### src/rtl/sd_mod_gen.sv
// sd_mod_gen: first/second-order sigma-delta modulator with a one-entry sample slot
// that is loaded into the loop once per OSR-tick frame.
module sd_mod_gen #(
  parameter int BW    = 16,
  parameter int ORDER = 2,
  parameter int IW    = BW + 4,
  parameter int DIV   = 1,
  parameter int OSR   = 4
) (
  input  logic                 clk,
  input  logic                 rst_n,
  input  logic                 en,
  input  logic signed [BW-1:0] sd_in,
  input  logic                 in_valid,
  output logic                 in_ready,
  output logic                 bs_out,
  output logic                 bs_valid,
  output logic                 ovf,
  output logic                 urun,
  input  logic                 flag_clr
);
  localparam int TW = DIV > 1 ? $clog2(DIV) : 1;
  localparam int FW = OSR > 1 ? $clog2(OSR) : 1;
  localparam int SW = IW + 2;
  localparam logic signed [SW-1:0] SMAX = {3'b000, {(IW-1){1'b1}}};
  localparam logic signed [SW-1:0] SMIN = {3'b111, {(IW-1){1'b0}}};
  localparam logic signed [IW-1:0] IMAX = {1'b0, {(IW-1){1'b1}}};
  localparam logic signed [IW-1:0] IMIN = {1'b1, {(IW-1){1'b0}}};
  localparam logic signed [SW-1:0] FB_P = {{(SW-BW){1'b0}}, 1'b1, {(BW-1){1'b0}}};
  localparam logic signed [SW-1:0] FB_N = {{(SW-BW+1){1'b1}}, {(BW-1){1'b0}}};
  logic [TW-1:0] tcnt;
  logic [FW-1:0] fcnt;
  logic signed [BW-1:0] x, pend, x_use;
  logic pend_full;
  logic signed [IW-1:0] i1, i2, i1_n, i2_n;
  logic signed [SW-1:0] fb, s1, s2;
  logic tick, fstart, xfer, accept, sat1, sat2;
  assign in_ready = ~pend_full;
  // Sums are formed two bits wider than the integrators so clamping sees the true value.
  always_comb begin
    tick   = en && tcnt == TW'(DIV - 1);
    fstart = tick && fcnt == '0;
    xfer   = fstart && pend_full;
    accept = in_valid && ~pend_full;
    x_use  = xfer ? pend : x;
    fb     = bs_out ? FB_P : FB_N;
    s1     = {{2{i1[IW-1]}}, i1} + {{(SW-BW){x_use[BW-1]}}, x_use} - fb;
    sat1   = s1 > SMAX || s1 < SMIN;
    i1_n   = s1 > SMAX ? IMAX : s1 < SMIN ? IMIN : s1[IW-1:0];
    s2     = {{2{i1_n[IW-1]}}, i1_n} + {{2{i2[IW-1]}}, i2} - fb;
    sat2   = ORDER == 2 && (s2 > SMAX || s2 < SMIN);
    i2_n   = ORDER == 1 ? i2 : s2 > SMAX ? IMAX : s2 < SMIN ? IMIN : s2[IW-1:0];
  end
  always_ff @(posedge clk) begin
    if (!rst_n) begin
      tcnt      <= '0;
      fcnt      <= '0;
      x         <= '0;
      pend      <= '0;
      pend_full <= 1'b0;
      i1        <= '0;
      i2        <= '0;
      bs_out    <= 1'b0;
      bs_valid  <= 1'b0;
      ovf       <= 1'b0;
      urun      <= 1'b0;
    end else begin
      bs_valid <= tick;
      if (en) tcnt <= tcnt == TW'(DIV - 1) ? '0 : tcnt + 1'b1;
      if (tick) begin
        fcnt   <= fcnt == FW'(OSR - 1) ? '0 : fcnt + 1'b1;
        x      <= x_use;
        i1     <= i1_n;
        i2     <= i2_n;
        bs_out <= ~(ORDER == 1 ? i1_n[IW-1] : i2_n[IW-1]);
      end
      if (accept) pend <= sd_in;
      pend_full <= accept | (pend_full & ~xfer);
      ovf       <= (tick & (sat1 | sat2)) | (ovf & ~flag_clr);
      urun      <= (fstart & ~pend_full) | (urun & ~flag_clr);
    end
  end
endmodule

### config.mk
export PLATFORM = asap7
export DESIGN_NAME = sd_mod_gen
export DESIGN_NICKNAME = d
export VERILOG_FILES = /design/src/rtl/sd_mod_gen.sv
export SDC_FILE = /design/constraint.sdc
export NUM_CORES = 1
export LEC_CHECK = 0
export ABC_AREA = 0
export BUFFER_PORTS_ARGS = -buffer_cell BUFx2_ASAP7_75t_R
export CAP_MARGIN = 30
export CORE_MARGIN = 1
export CORE_UTILIZATION = 50
export CORNER = TC
export DETAILED_ROUTE_END_ITERATION = 10
export GPL_ROUTABILITY_DRIVEN = 0
export PLACE_DENSITY = 0.79
export SLEW_MARGIN = 10
export SYNTH_ARGS = -nofsm -noshare
export SYNTH_HDL_FRONTEND = slang
export SYNTH_SLANG_ARGS = --single-unit
### constraint.sdc
# times in ps, capacitances in fF
create_clock -name clk -period 1965 [get_ports clk]
set_input_delay 393 -clock clk [delete_from_list [all_inputs] [get_ports clk]]
set_output_delay 393 -clock clk [all_outputs]
set_load 3 [all_outputs]
==> results.md, run 1 <==
* Drt first-iter violations at 223
* Biggest cell delay along the critical path at 100 ps
* Clk slew on worst S/H paths at 30 ps
* GRT Util Overall at 0.0941
* Endpoints failing hold at 0
* Crit start category: input port
* Final #Nets at 937
* Std cell rows at 55
* Number of buffers created by CTS at 9
* Commonest cells in the synthesized netlist: NAND2x1, DFFHQNx1, INVx1, AND2x2, OA211x2
* Cell with the most instances on the worst path: OA21x2
* Synthesized-area fraction occupied by and/or/nand/nor cells at 0.288
* Antenna-violating nets left at 0
* Cell with the most instances after synthesis: NAND2x1
* Routed wire length at 2240 um
* Ports at 26
* Setup skew after layout at 6.44 ps
* Maximum vdd ir drop at 2840 uV
* Async set-reset flop share out of synthesis at 0
* Initial core utilization at 0.510
* Arrival time reported for the critical path endpoint at 1962 ps
* TritonCTS clock tree: done
* Vias at 8312
* Layout area overhead at 1.80%
* Static power due to leakage at 91.9 nW
* Worst hold path type: reg2reg
* Number of input and output port buffers inserted at 25
* Distinct cell type count after synthesis at 53
* Vias in the first global route at 7396
* Hold Path Sink: x[1]$_SDFFE_PN0P_
* Count of warnings emitted by yosys at 1
* Result of the run: finished clean
* Cell count after synthesis at 927
* Horizontal extent of the die at 17.1 um
* Post-synthesis xor/xnor area fraction at 0.0922
* Cell count after placement at 1006
* Congestion Overflow GR at 0
* Peak fanout along the critical path at 41
* Maximum number of pins on one net before global-route repair at 62
* Slowest CP cell: NAND2x1
* CTS resizes at 0
* Dominant combinational cell family by area after synthesis: compound AO/OA/AOI/OAI gates
* Hold Startpoint: x[1]$_SDFFE_PN0P_
* DRT Pass-1 Iters at 4
* Avg Inst Size Synth at 0.123 um^2
* TritonCTS sink count at 79
* DR vias/cell at 8.13
* CTS H-tree depth at 3
* Total Neg Setup Slack at 0 ps
* Cell types with the largest area share after synthesis: DFFHQNx1, NAND2x1, XNOR2x2, OA211x2, AND2x2
* Dominant synthesized flop cell: DFFHQNx1
* WHS Path Cells at 2
* Worst EP required at 2029 ps
* Number of nets in the synthesized netlist at 957
* Number of cells on the worst reg-to-reg path at 38
* Cell Area, Synth at 114 um^2
* Post-route DRC at 0
* RR Endpoint: i2[4]$_SDFFE_PN0P_
* Number of max-capacitance violations reported at 0
* Critical path class: in2reg
* CTS root buffer: BUFx4
* Floorplan die height at 17.1 um
* Post-synthesis sequential area ratio at 0.203
* Max clock buf depth at 2
* Final critical delay including setup and external delays at 1898 ps
* Reg-to-Reg Start: fcnt[0]$_SDFFE_PN0P_
* Worst Slack Setup Final at 67.0 ps
* Tcrit/Tclk final at 0.966
* Core footprint at 223 um^2
* Clock latency on the worst-skew pair at 68 ps
* Area share of the largest cell type after synthesis at 0.203
* Routed wire length per instance at 2.19 um
* Filler Cell Count at 1107
* Slew headroom at 0.192
* Number of hold buffers added after CTS at 0
* Compound-gate portion of the synthesized area at 0.312
* Number of setup buffers added after CTS at 0
* Pre-CTS setup slack at 19.2 ps
* Library cell with the largest summed area after synthesis: DFFHQNx1
* Power per cell area at 4480 nW/um^2
* Sort of element at the end of the critical path: register
* Ratio of cells with drive above 1 in the final layout at 0.410
* Achievable clock frequency at 527 MHz
* Overall die area at 292 um^2
* First-pass GRT wire length at 3570 um
* Diode count at 0
* Hpwl dp at 1660 um
* Synthesized flop and latch total at 79
* Slew Limit Fails at 0
* Adder-Cell Fraction of Synth Area at 0.0323
* Worst-Margin Slew at 259 ps
* Final setup vio count at 0
* RSZ-0062 raised after global routing: no
* Final cell count without fillers at 1022
* R2R Setup Slk at 344 ps
registers in the layout, indices dropped and copies added (netlist names):
name and count:
bs_out 1, bs_valid 1, fcnt 2, i1 20, i2 20, ovf 1, pend 16, pend_full 1
urun 1, x 16
placed cells by master (no fill, tap or decap), types with 10 or more instances in the layout:
cell	count
OR2x2	29
XOR2x2	14
AND2x2	68
MAJx2	14
BUFx2	25
OR4x1	25
AO22x1	13
XNOR2x2	47
OA211x2	64
NOR2x1	20
OA21x2	45
OAI21x1	19
AO31x2	14
AO21x1	55
AND4x1	22
AOI211x1	10
DFFHQNx1	79
NAND2x1	106
OR3x1	23
AOI21x1	13
AND3x1	22
INVx1	69
worst max-delay path: cells and delay by family:
| kind | cells | cell delay, ps |
|---|---|---|
| xor+xnor | 2 | 65 |
| simple gates | 12 | 561 |
| buf+inv | 3 | 71 |
| compound gates | 15 | 478 |
| fa+ha+maj | 7 | 362 |
per-stage QoR:
stage	hold WS, ps	cell area (um^2)	power [mW]	util
2_1_floorplan	66.5	114	0.464	-
3_3_place_gp	73.5	114	0.484	0.512
3_5_place_dp	72.6	114	0.487	0.512
4_1_cts	71.8	116	0.517	0.519
5_1_grt	73.2	116	0.538	0.519
6_report	71.7	116	0.518	0.519
how the worst max path moves through the flow:
stage	start	end	slack, ps	cells after the start
floorplan	en	i2[10]$_SDFFE_PN0P_	304	43
global placement	en	i2[4]$_SDFFE_PN0P_	44	39
detailed placement	en	i2[4]$_SDFFE_PN0P_	19	39
CTS	en	i2[4]$_SDFFE_PN0P_	86	39
global route	en	i2[4]$_SDFFE_PN0P_	11	39
finish	en	i2[4]$_SDFFE_PN0P_	67	39
where the power goes:
part           switching (mW)  total, mW  internal [mW]
combinational           0.202      0.408          0.206
clock                  0.0193     0.0301         0.0108
sequential             0.0147     0.0799         0.0652
logic make-up after synthesis:
group,after synthesis
buffers and inverters,134
xor gates and xnor gates,65
adders and majority gates,23
DFF,79
AOI/OAI and AO/OA,283
and+or+nand+nor,343
cell type report:
class                   count  area [um^2]  area share
well taps                 110         3.21      0.0277
clock inverters             6        0.539     0.00466
clock buffers              10         1.04     0.00895
inverters                  72         3.22      0.0278
flip-flops and latches     79         23.0       0.199
repair buffers             31         2.35      0.0203
multi-input cells         714         82.3       0.711
routing by layer:
metal | share of wire | wire length, um | track usage
M5 | 0.011 | 25 | 0.0133
M6 | 0 | 0 | 0
M7 | 0 | 0 | 0
M2 | 0.41 | 919 | 0.240
M4 | 0.097 | 218 | 0.0201
M3 | 0.48 | 1080 | 0.184
(Power assumes the default switching activity.)
==> run 2: changes to the inputs <==
--- a/config.mk
+++ b/config.mk
@@ -8,12 +8,14 @@
 export ABC_AREA = 0
 export BUFFER_PORTS_ARGS = -buffer_cell BUFx2_ASAP7_75t_R
 export CAP_MARGIN = 30
+export CELL_PAD_IN_SITES_DETAIL_PLACEMENT = 1
+export CELL_PAD_IN_SITES_GLOBAL_PLACEMENT = 1
 export CORE_MARGIN = 1
 export CORE_UTILIZATION = 50
 export CORNER = TC
 export DETAILED_ROUTE_END_ITERATION = 10
 export GPL_ROUTABILITY_DRIVEN = 0
-export PLACE_DENSITY = 0.79
+export PLACE_DENSITY = 0.92
 export SLEW_MARGIN = 10
 export SYNTH_ARGS = -nofsm -noshare
 export SYNTH_HDL_FRONTEND = slang
==> run 2 against run 1 <==
  * Critical endpoint unchanged
  * Utilization grew 0.45 points
  * Via count up 0.85%
  * Clock-buffer cell count grew 5
  * Largest cell class unchanged
  * Die area stayed put
  * Hold slack better by 0.25 ps
  * Fmax increased by 3.2%
  * First-iteration DRC count down 7.6%
  * Sequential cell count unchanged
  * Setup slack better by 60 ps
==> results.md, run 2 (synthesis gave the netlist of run 1 again) <==
* Result of the run: finished clean
* Total Neg Setup Slack at 0 ps (unchanged)
* Final cell count without fillers at 1023 (+0.098%)
* Pre-CTS setup slack at 78.7 ps (+59.5 ps)
* RSZ-0062 raised after global routing: no
* Sort of element at the end of the critical path: register
* Final setup vio count at 0 (unchanged)
* RR Endpoint: i2[4]$_SDFFE_PN0P_
* Leading cell type in the layout, fill and taps excluded: NAND2x1
* Clk slew on worst S/H paths at 27 ps (-3 ps)
* Cell count after placement at 1007 (+0.099%)
* GRT Util Overall at 0.104 (+0.0103)
* CTS resizes at 0 (unchanged)
* Worst setup path end: i2[4]$_SDFFE_PN0P_
* Endpoints failing hold at 0 (unchanged)
* TritonCTS clock tree: done
* Initial core utilization at 0.510 (unchanged)
* Worst-Margin Slew at 261 ps (+2.16 ps)
* Power per cell area at 4610 nW/um^2 (+2.9%)
* Most frequent cells in the layout: NAND2x1, DFFHQNx1, INVx1, AND2x2, OA211x2
* Vias at 8383 (+0.85%)
* Overall power consumption at 0.538 mW (+3.8%)
* CTS H-tree depth at 3 (unchanged)
* Number of buffers created by CTS at 9 (unchanged)
* Diode count at 0 (unchanged)
* Arrival time reported for the critical path endpoint at 1901 ps (-62 ps)
* Achievable clock frequency at 544 MHz (+3.2%)
* Number of input and output port buffers inserted at 25 (unchanged)
* Crit start category: input port
* Number of max-capacitance violations reported at 0 (unchanged)
* Maximum number of pins on one net before global-route repair at 73 (+18%)
* Maximum vdd ir drop at 2560 uV (-10%)
* CTS root buffer: BUFx4
* Cell area after layout at 117 um^2 (+0.87%)
* Filler Cell Count at 1531 (+38%)
* Launch point of the critical path: en
* First-pass GRT wire length at 3910 um (+9.6%)
* R2R Setup Slk at 382 ps (+38 ps)
* Floorplan die height at 17.1 um (unchanged)
* Core footprint at 223 um^2 (unchanged)
* Final core utilization at 0.524 (+0.00451)
* Number of cells on the worst reg-to-reg path at 38 (unchanged)
* Overall die area at 292 um^2 (unchanged)
* Slowest CP cell: OR5x1
* Routed wire length at 2490 um (+11%)
* Drt first-iter violations at 206 (-7.6%)
* Post-route DRC at 0 (unchanged)
* Layout area overhead at 2.68%
* Final #Nets at 938 (+0.11%)
* Leading registers by flop count: i1: 20 flops, i2: 20 flops
* Worst hold path type: reg2reg
* Critical path class: in2reg
* Worst EP required at 2027 ps (-2 ps)
* Final critical delay including setup and external delays at 1838 ps (-59.6 ps)
* Vias in the first global route at 7779 (+5.2%)
* Setup skew after layout at 5.56 ps (-0.875 ps)
* Clock latency on the worst-skew pair at 68 ps (about the same)
* Routed wire length per instance at 2.44 um (+11%)
* Slew headroom at 0.185 (-0.00674)
* Ports at 26 (unchanged)
* Ratio of cells with drive above 1 in the final layout at 0.411 (+0.000646)
* Worst Slack Setup Final at 127 ps (+59.6 ps)
* Peak fanout along the critical path at 31 (-24%)
* Horizontal extent of the die at 17.1 um (unchanged)
* DR vias/cell at 8.19 (+0.76%)
* Congestion Overflow GR at 0 (unchanged)
* Tcrit/Tclk final at 0.936 (-0.0303)
* Reg-to-Reg Start: fcnt[0]$_SDFFE_PN0P_
* Cell with the most instances on the worst path: OA21x2
* Slew Limit Fails at 0 (unchanged)
* Static power due to leakage at 93.7 nW (+2.0%)
* Hpwl dp at 1870 um (+13%)
* Antenna-violating nets left at 0 (unchanged)
* Number of setup buffers added after CTS at 0 (unchanged)
* Max clock buf depth at 2 (unchanged)
* Std cell rows at 55 (unchanged)
* DRT Pass-1 Iters at 4 (unchanged)
* Number of hold buffers added after CTS at 0 (unchanged)
* Hold slack final at 71.9 ps (+0.254 ps)
* Biggest cell delay along the critical path at 102 ps (+2 ps)
* Placed cell area at 114 um^2 (about the same)
* TritonCTS sink count at 79 (unchanged)
run 2: cell type report:
| cell class | count | area [um^2] | area share |
|---|---|---|---|
| multi-input cells | 714 | 82.3 | 0.705 |
| inverters | 72 | 3.22 | 0.0276 |
| flip-flops and latches | 79 | 23.0 | 0.197 |
| repair buffers | 32 | 2.43 | 0.0209 |
| clock buffers | 15 | 2.39 | 0.0205 |
| well taps | 110 | 3.21 | 0.0275 |
| clock inverters | 1 | 0.102 | 0.000874 |
run 2: worst min-delay path by stage:
| stage | start | end | slack, ps | depth (start not counted) |
|---|---|---|---|---|
| detailed placement | x[1]$_SDFFE_PN0P_ | x[1]$_SDFFE_PN0P_ | 72 | 2 |
| global placement | x[1]$_SDFFE_PN0P_ | x[1]$_SDFFE_PN0P_ | 71 | 2 |
| CTS | x[1]$_SDFFE_PN0P_ | x[1]$_SDFFE_PN0P_ | 72 | 2 |
| global route | urun$_SDFF_PN0_ | urun$_SDFF_PN0_ | 76 | 2 |
| finish | urun$_SDFF_PN0_ | urun$_SDFF_PN0_ | 72 | 2 |
| floorplan | urun$_SDFF_PN0_ | urun$_SDFF_PN0_ | 66 | 2 |
run 2: metal layers:
metal	routed length (um)	global-route usage	vias up	part of all wire
M5	35	0.0164	0	0.014
M1	-	-	3249	-
M6	0	0	0	0
M4	189	0.0209	29	0.076
M7	0	0	-	0
M2	1020	0.253	4714	0.41
M3	1240	0.215	391	0.50
run 2: report_power, final:
group	leakage, nW	internal (mW)	total, mW	switching, mW
Clock	3.45	0.0243	0.0427	0.0184
Sequential	17.9	0.0652	0.0801	0.0148
Combinational	72.4	0.206	0.415	0.209
run 2: critical path: cells and delay by family:
kind,cells,cell delay [ps]
adders and majority gates,7,357
and+or+nand+nor,10,433
xor gates and xnor gates,1,29
AOI/OAI and AO/OA,17,573
buffers and inverters,4,96
==> run 3: changes to the inputs <==
--- a/config.mk
+++ b/config.mk
@@ -8,14 +8,13 @@
 export ABC_AREA = 0
 export BUFFER_PORTS_ARGS = -buffer_cell BUFx2_ASAP7_75t_R
 export CAP_MARGIN = 30
-export CELL_PAD_IN_SITES_DETAIL_PLACEMENT = 1
-export CELL_PAD_IN_SITES_GLOBAL_PLACEMENT = 1
 export CORE_MARGIN = 1
 export CORE_UTILIZATION = 50
 export CORNER = TC
+export CTS_BUF_LIST = BUFx4_ASAP7_75t_R BUFx8_ASAP7_75t_R
 export DETAILED_ROUTE_END_ITERATION = 10
 export GPL_ROUTABILITY_DRIVEN = 0
-export PLACE_DENSITY = 0.92
+export PLACE_DENSITY = 0.79
 export SLEW_MARGIN = 10
 export SYNTH_ARGS = -nofsm -noshare
 export SYNTH_HDL_FRONTEND = slang
==> run 3 against run 2 <==
  * Register-to-register slack worse by 36 ps
  * Power down 3.6%
  * Fmax down 3.0%
  * Hold slack better by 0.088 ps
  * Cell area down 0.81%
  * Wire length down 10%
  * Sequential power about the same
  * Sequential share of layout area up 0.16 points
  * Non-clock buffer count down 1
  * Critical endpoint unchanged
  * Largest power group unchanged
==> results.md, run 3 (synthesis gave the netlist of run 1 again) <==
* DR vias/cell at 8.17 (-0.26%)
* Horizontal extent of the die at 17.1 um (unchanged)
* Hold slack final at 72.0 ps (+0.0883 ps)
* Hpwl dp at 1660 um (-11%)
* CTS root buffer: BUFx4
* Vias in the first global route at 7394 (-4.9%)
* Clk slew on worst S/H paths at 30 ps (+3 ps)
* Final critical delay including setup and external delays at 1896 ps (+57.8 ps)
* Maximum vdd ir drop at 2850 uV (+11%)
* Endpoints failing hold at 0 (unchanged)
* Ports at 26 (unchanged)
* Tcrit/Tclk final at 0.965 (+0.0294)
* Switching power of the nets at 0.236 mW (-2.6%)
* Static power due to leakage at 92.0 nW (-1.8%)
* Layout area overhead at 1.85%
* Worst EP required at 2029 ps (+2 ps)
* TritonCTS clock tree: done
* First-pass GRT wire length at 3570 um (-8.8%)
* Leading cell type in the layout, fill and taps excluded: NAND2x1
* Congestion Overflow GR at 0 (unchanged)
* RR Endpoint: i2[4]$_SDFFE_PN0P_
* Number of setup buffers added after CTS at 0 (unchanged)
* Result of the run: finished clean
* GR Util M3 at 0.184 (-0.0313)
* Clock latency on the worst-skew pair at 69 ps (about the same)
* RSZ-0062 raised after global routing: no
* Number of hold buffers added after CTS at 0 (unchanged)
* Critical path class: in2reg
* CTS H-tree depth at 3 (unchanged)
* Drt first-iter violations at 219 (+6.3%)
* Slowest CP cell: NAND2x1
* Achievable clock frequency at 527 MHz (-3.0%)
* Slew headroom at 0.192 (+0.00664)
* Worst setup path end: i2[4]$_SDFFE_PN0P_
* Internal cell power at 0.282 mW (-4.4%)
* Floorplan die height at 17.1 um (unchanged)
* Cell with the most instances on the worst path: OA21x2
* Initial core utilization at 0.510 (unchanged)
* Routed wire length per instance at 2.19 um (-10%)
* Vias at 8353 (-0.36%)
* GRT Util Overall at 0.0941 (-0.0103)
* Power per cell area at 4480 nW/um^2 (-2.8%)
* Number of max-capacitance violations reported at 0 (unchanged)
* Proportion of power drawn by the clock network at 0.059 (-0.020)
* Setup skew after layout at 6.41 ps (+0.847 ps)
* Number of cells on the worst reg-to-reg path at 38 (unchanged)
* Overall die area at 292 um^2 (unchanged)
* Final #Nets at 937 (-0.11%)
* Number of input and output port buffers inserted at 25 (unchanged)
* Maximum number of pins on one net before global-route repair at 62 (-15%)
* TritonCTS sink count at 79 (unchanged)
* Crit start category: input port
* Post-route DRC at 0 (unchanged)
* Core footprint at 223 um^2 (unchanged)
* Max clock buf depth at 2 (unchanged)
* Routed wire length at 2240 um (-10%)
* Std cell rows at 55 (unchanged)
* Sw Share at 0.455 (+0.00458)
* Reg-to-Reg Start: fcnt[0]$_SDFFE_PN0P_
* Hold Startpoint: x[1]$_SDFFE_PN0P_
* Antenna-violating nets left at 0 (unchanged)
* Leading registers by flop count: i1: 20 flops, i2: 20 flops
* Ratio of cells with drive above 1 in the final layout at 0.410 (-0.000646)
* Number of buffers created by CTS at 9 (unchanged)
* Total Neg Setup Slack at 0 ps (unchanged)
* Sort of element at the end of the critical path: register
* Worst hold path type: reg2reg
* Most frequent cells in the layout: NAND2x1, DFFHQNx1, INVx1, AND2x2, OA211x2
* Worst-Margin Slew at 259 ps (-2.13 ps)
* Slew Limit Fails at 0 (unchanged)
* Arrival time reported for the critical path endpoint at 1960 ps (+60 ps)
* Busiest layer in global routing: M2
* Diode count at 0 (unchanged)
* CTS resizes at 0 (unchanged)
* Final setup vio count at 0 (unchanged)
* Peak fanout along the critical path at 41 (+32%)
* DRT Pass-1 Iters at 4 (unchanged)
* Launch point of the critical path: en
* Fraction of M2 tracks used by global routing at 0.240 (-0.0127)
* Share of power burned in combinational logic at 0.787 (+0.015)
* R2R Setup Slk at 346 ps (-36 ps)
* Biggest cell delay along the critical path at 100 ps (-2 ps)
* M4 Use GR at 0.0196 (-0.00123)
* Seq pwr share at 0.154 (+0.005)
[run 3: worst min-delay path by stage]
| stage | endpoint | slack (ps) | depth (start not counted) |
|---|---|---|---|
| finish | x[1]$_SDFFE_PN0P_ | 72 | 2 |
| global route | x[1]$_SDFFE_PN0P_ | 73 | 2 |
| CTS | x[1]$_SDFFE_PN0P_ | 72 | 2 |
| detailed placement | x[1]$_SDFFE_PN0P_ | 73 | 2 |
| global placement | x[1]$_SDFFE_PN0P_ | 73 | 2 |
| floorplan | urun$_SDFF_PN0_ | 66 | 2 |
[run 3: metal layers]
layer,wire length [um],up-vias,part of all wire
M5,25,0,0.011
M6,0,0,0
M3,1070,456,0.48
M7,0,-,0
M2,924,4621,0.41
M4,215,31,0.096
M1,-,3245,-
[run 3: critical path, delay by kind of cell]
| family | cells | cell delay [ps] |
|---|---|---|
| buf+inv | 3 | 71 |
| simple gates | 12 | 559 |
| xor+xnor | 2 | 65 |
| fa+ha+maj | 7 | 362 |
| compound gates | 15 | 478 |
[run 3: final cells by class]
class / count / area, um^2
fill: 1108 / 107
multi-input combinational: 714 / 82.3
sequential: 79 / 23.0
inverter: 72 / 3.22
tap: 110 / 3.21
timing repair buffer: 31 / 2.35
clock buffer: 10 / 1.09
clock inverter: 6 / 0.539
[run 3: power groups by stage]
stage / Combinational [mW] / Sequential (mW) / Clock, mW
3_5_place_dp: 0.406 / 0.0816 / 0
2_1_floorplan: 0.388 / 0.0760 / 0
4_1_cts: 0.407 / 0.0798 / 0.0311
6_report: 0.408 / 0.0799 / 0.0308
5_1_grt: 0.425 / 0.0808 / 0.0326
3_3_place_gp: 0.402 / 0.0817 / 0
[run 3: stage by stage]
step	setup WS, ps	instance area (um^2)	std cells	power (mW)	util
2_1_floorplan	304	114	927	0.464	-
3_3_place_gp	43.8	114	1006	0.484	0.512
3_5_place_dp	19.2	114	1006	0.487	0.512
4_1_cts	85.9	116	1022	0.517	0.519
5_1_grt	10.3	116	1022	0.539	0.519
6_report	68.7	116	1022	0.519	0.519
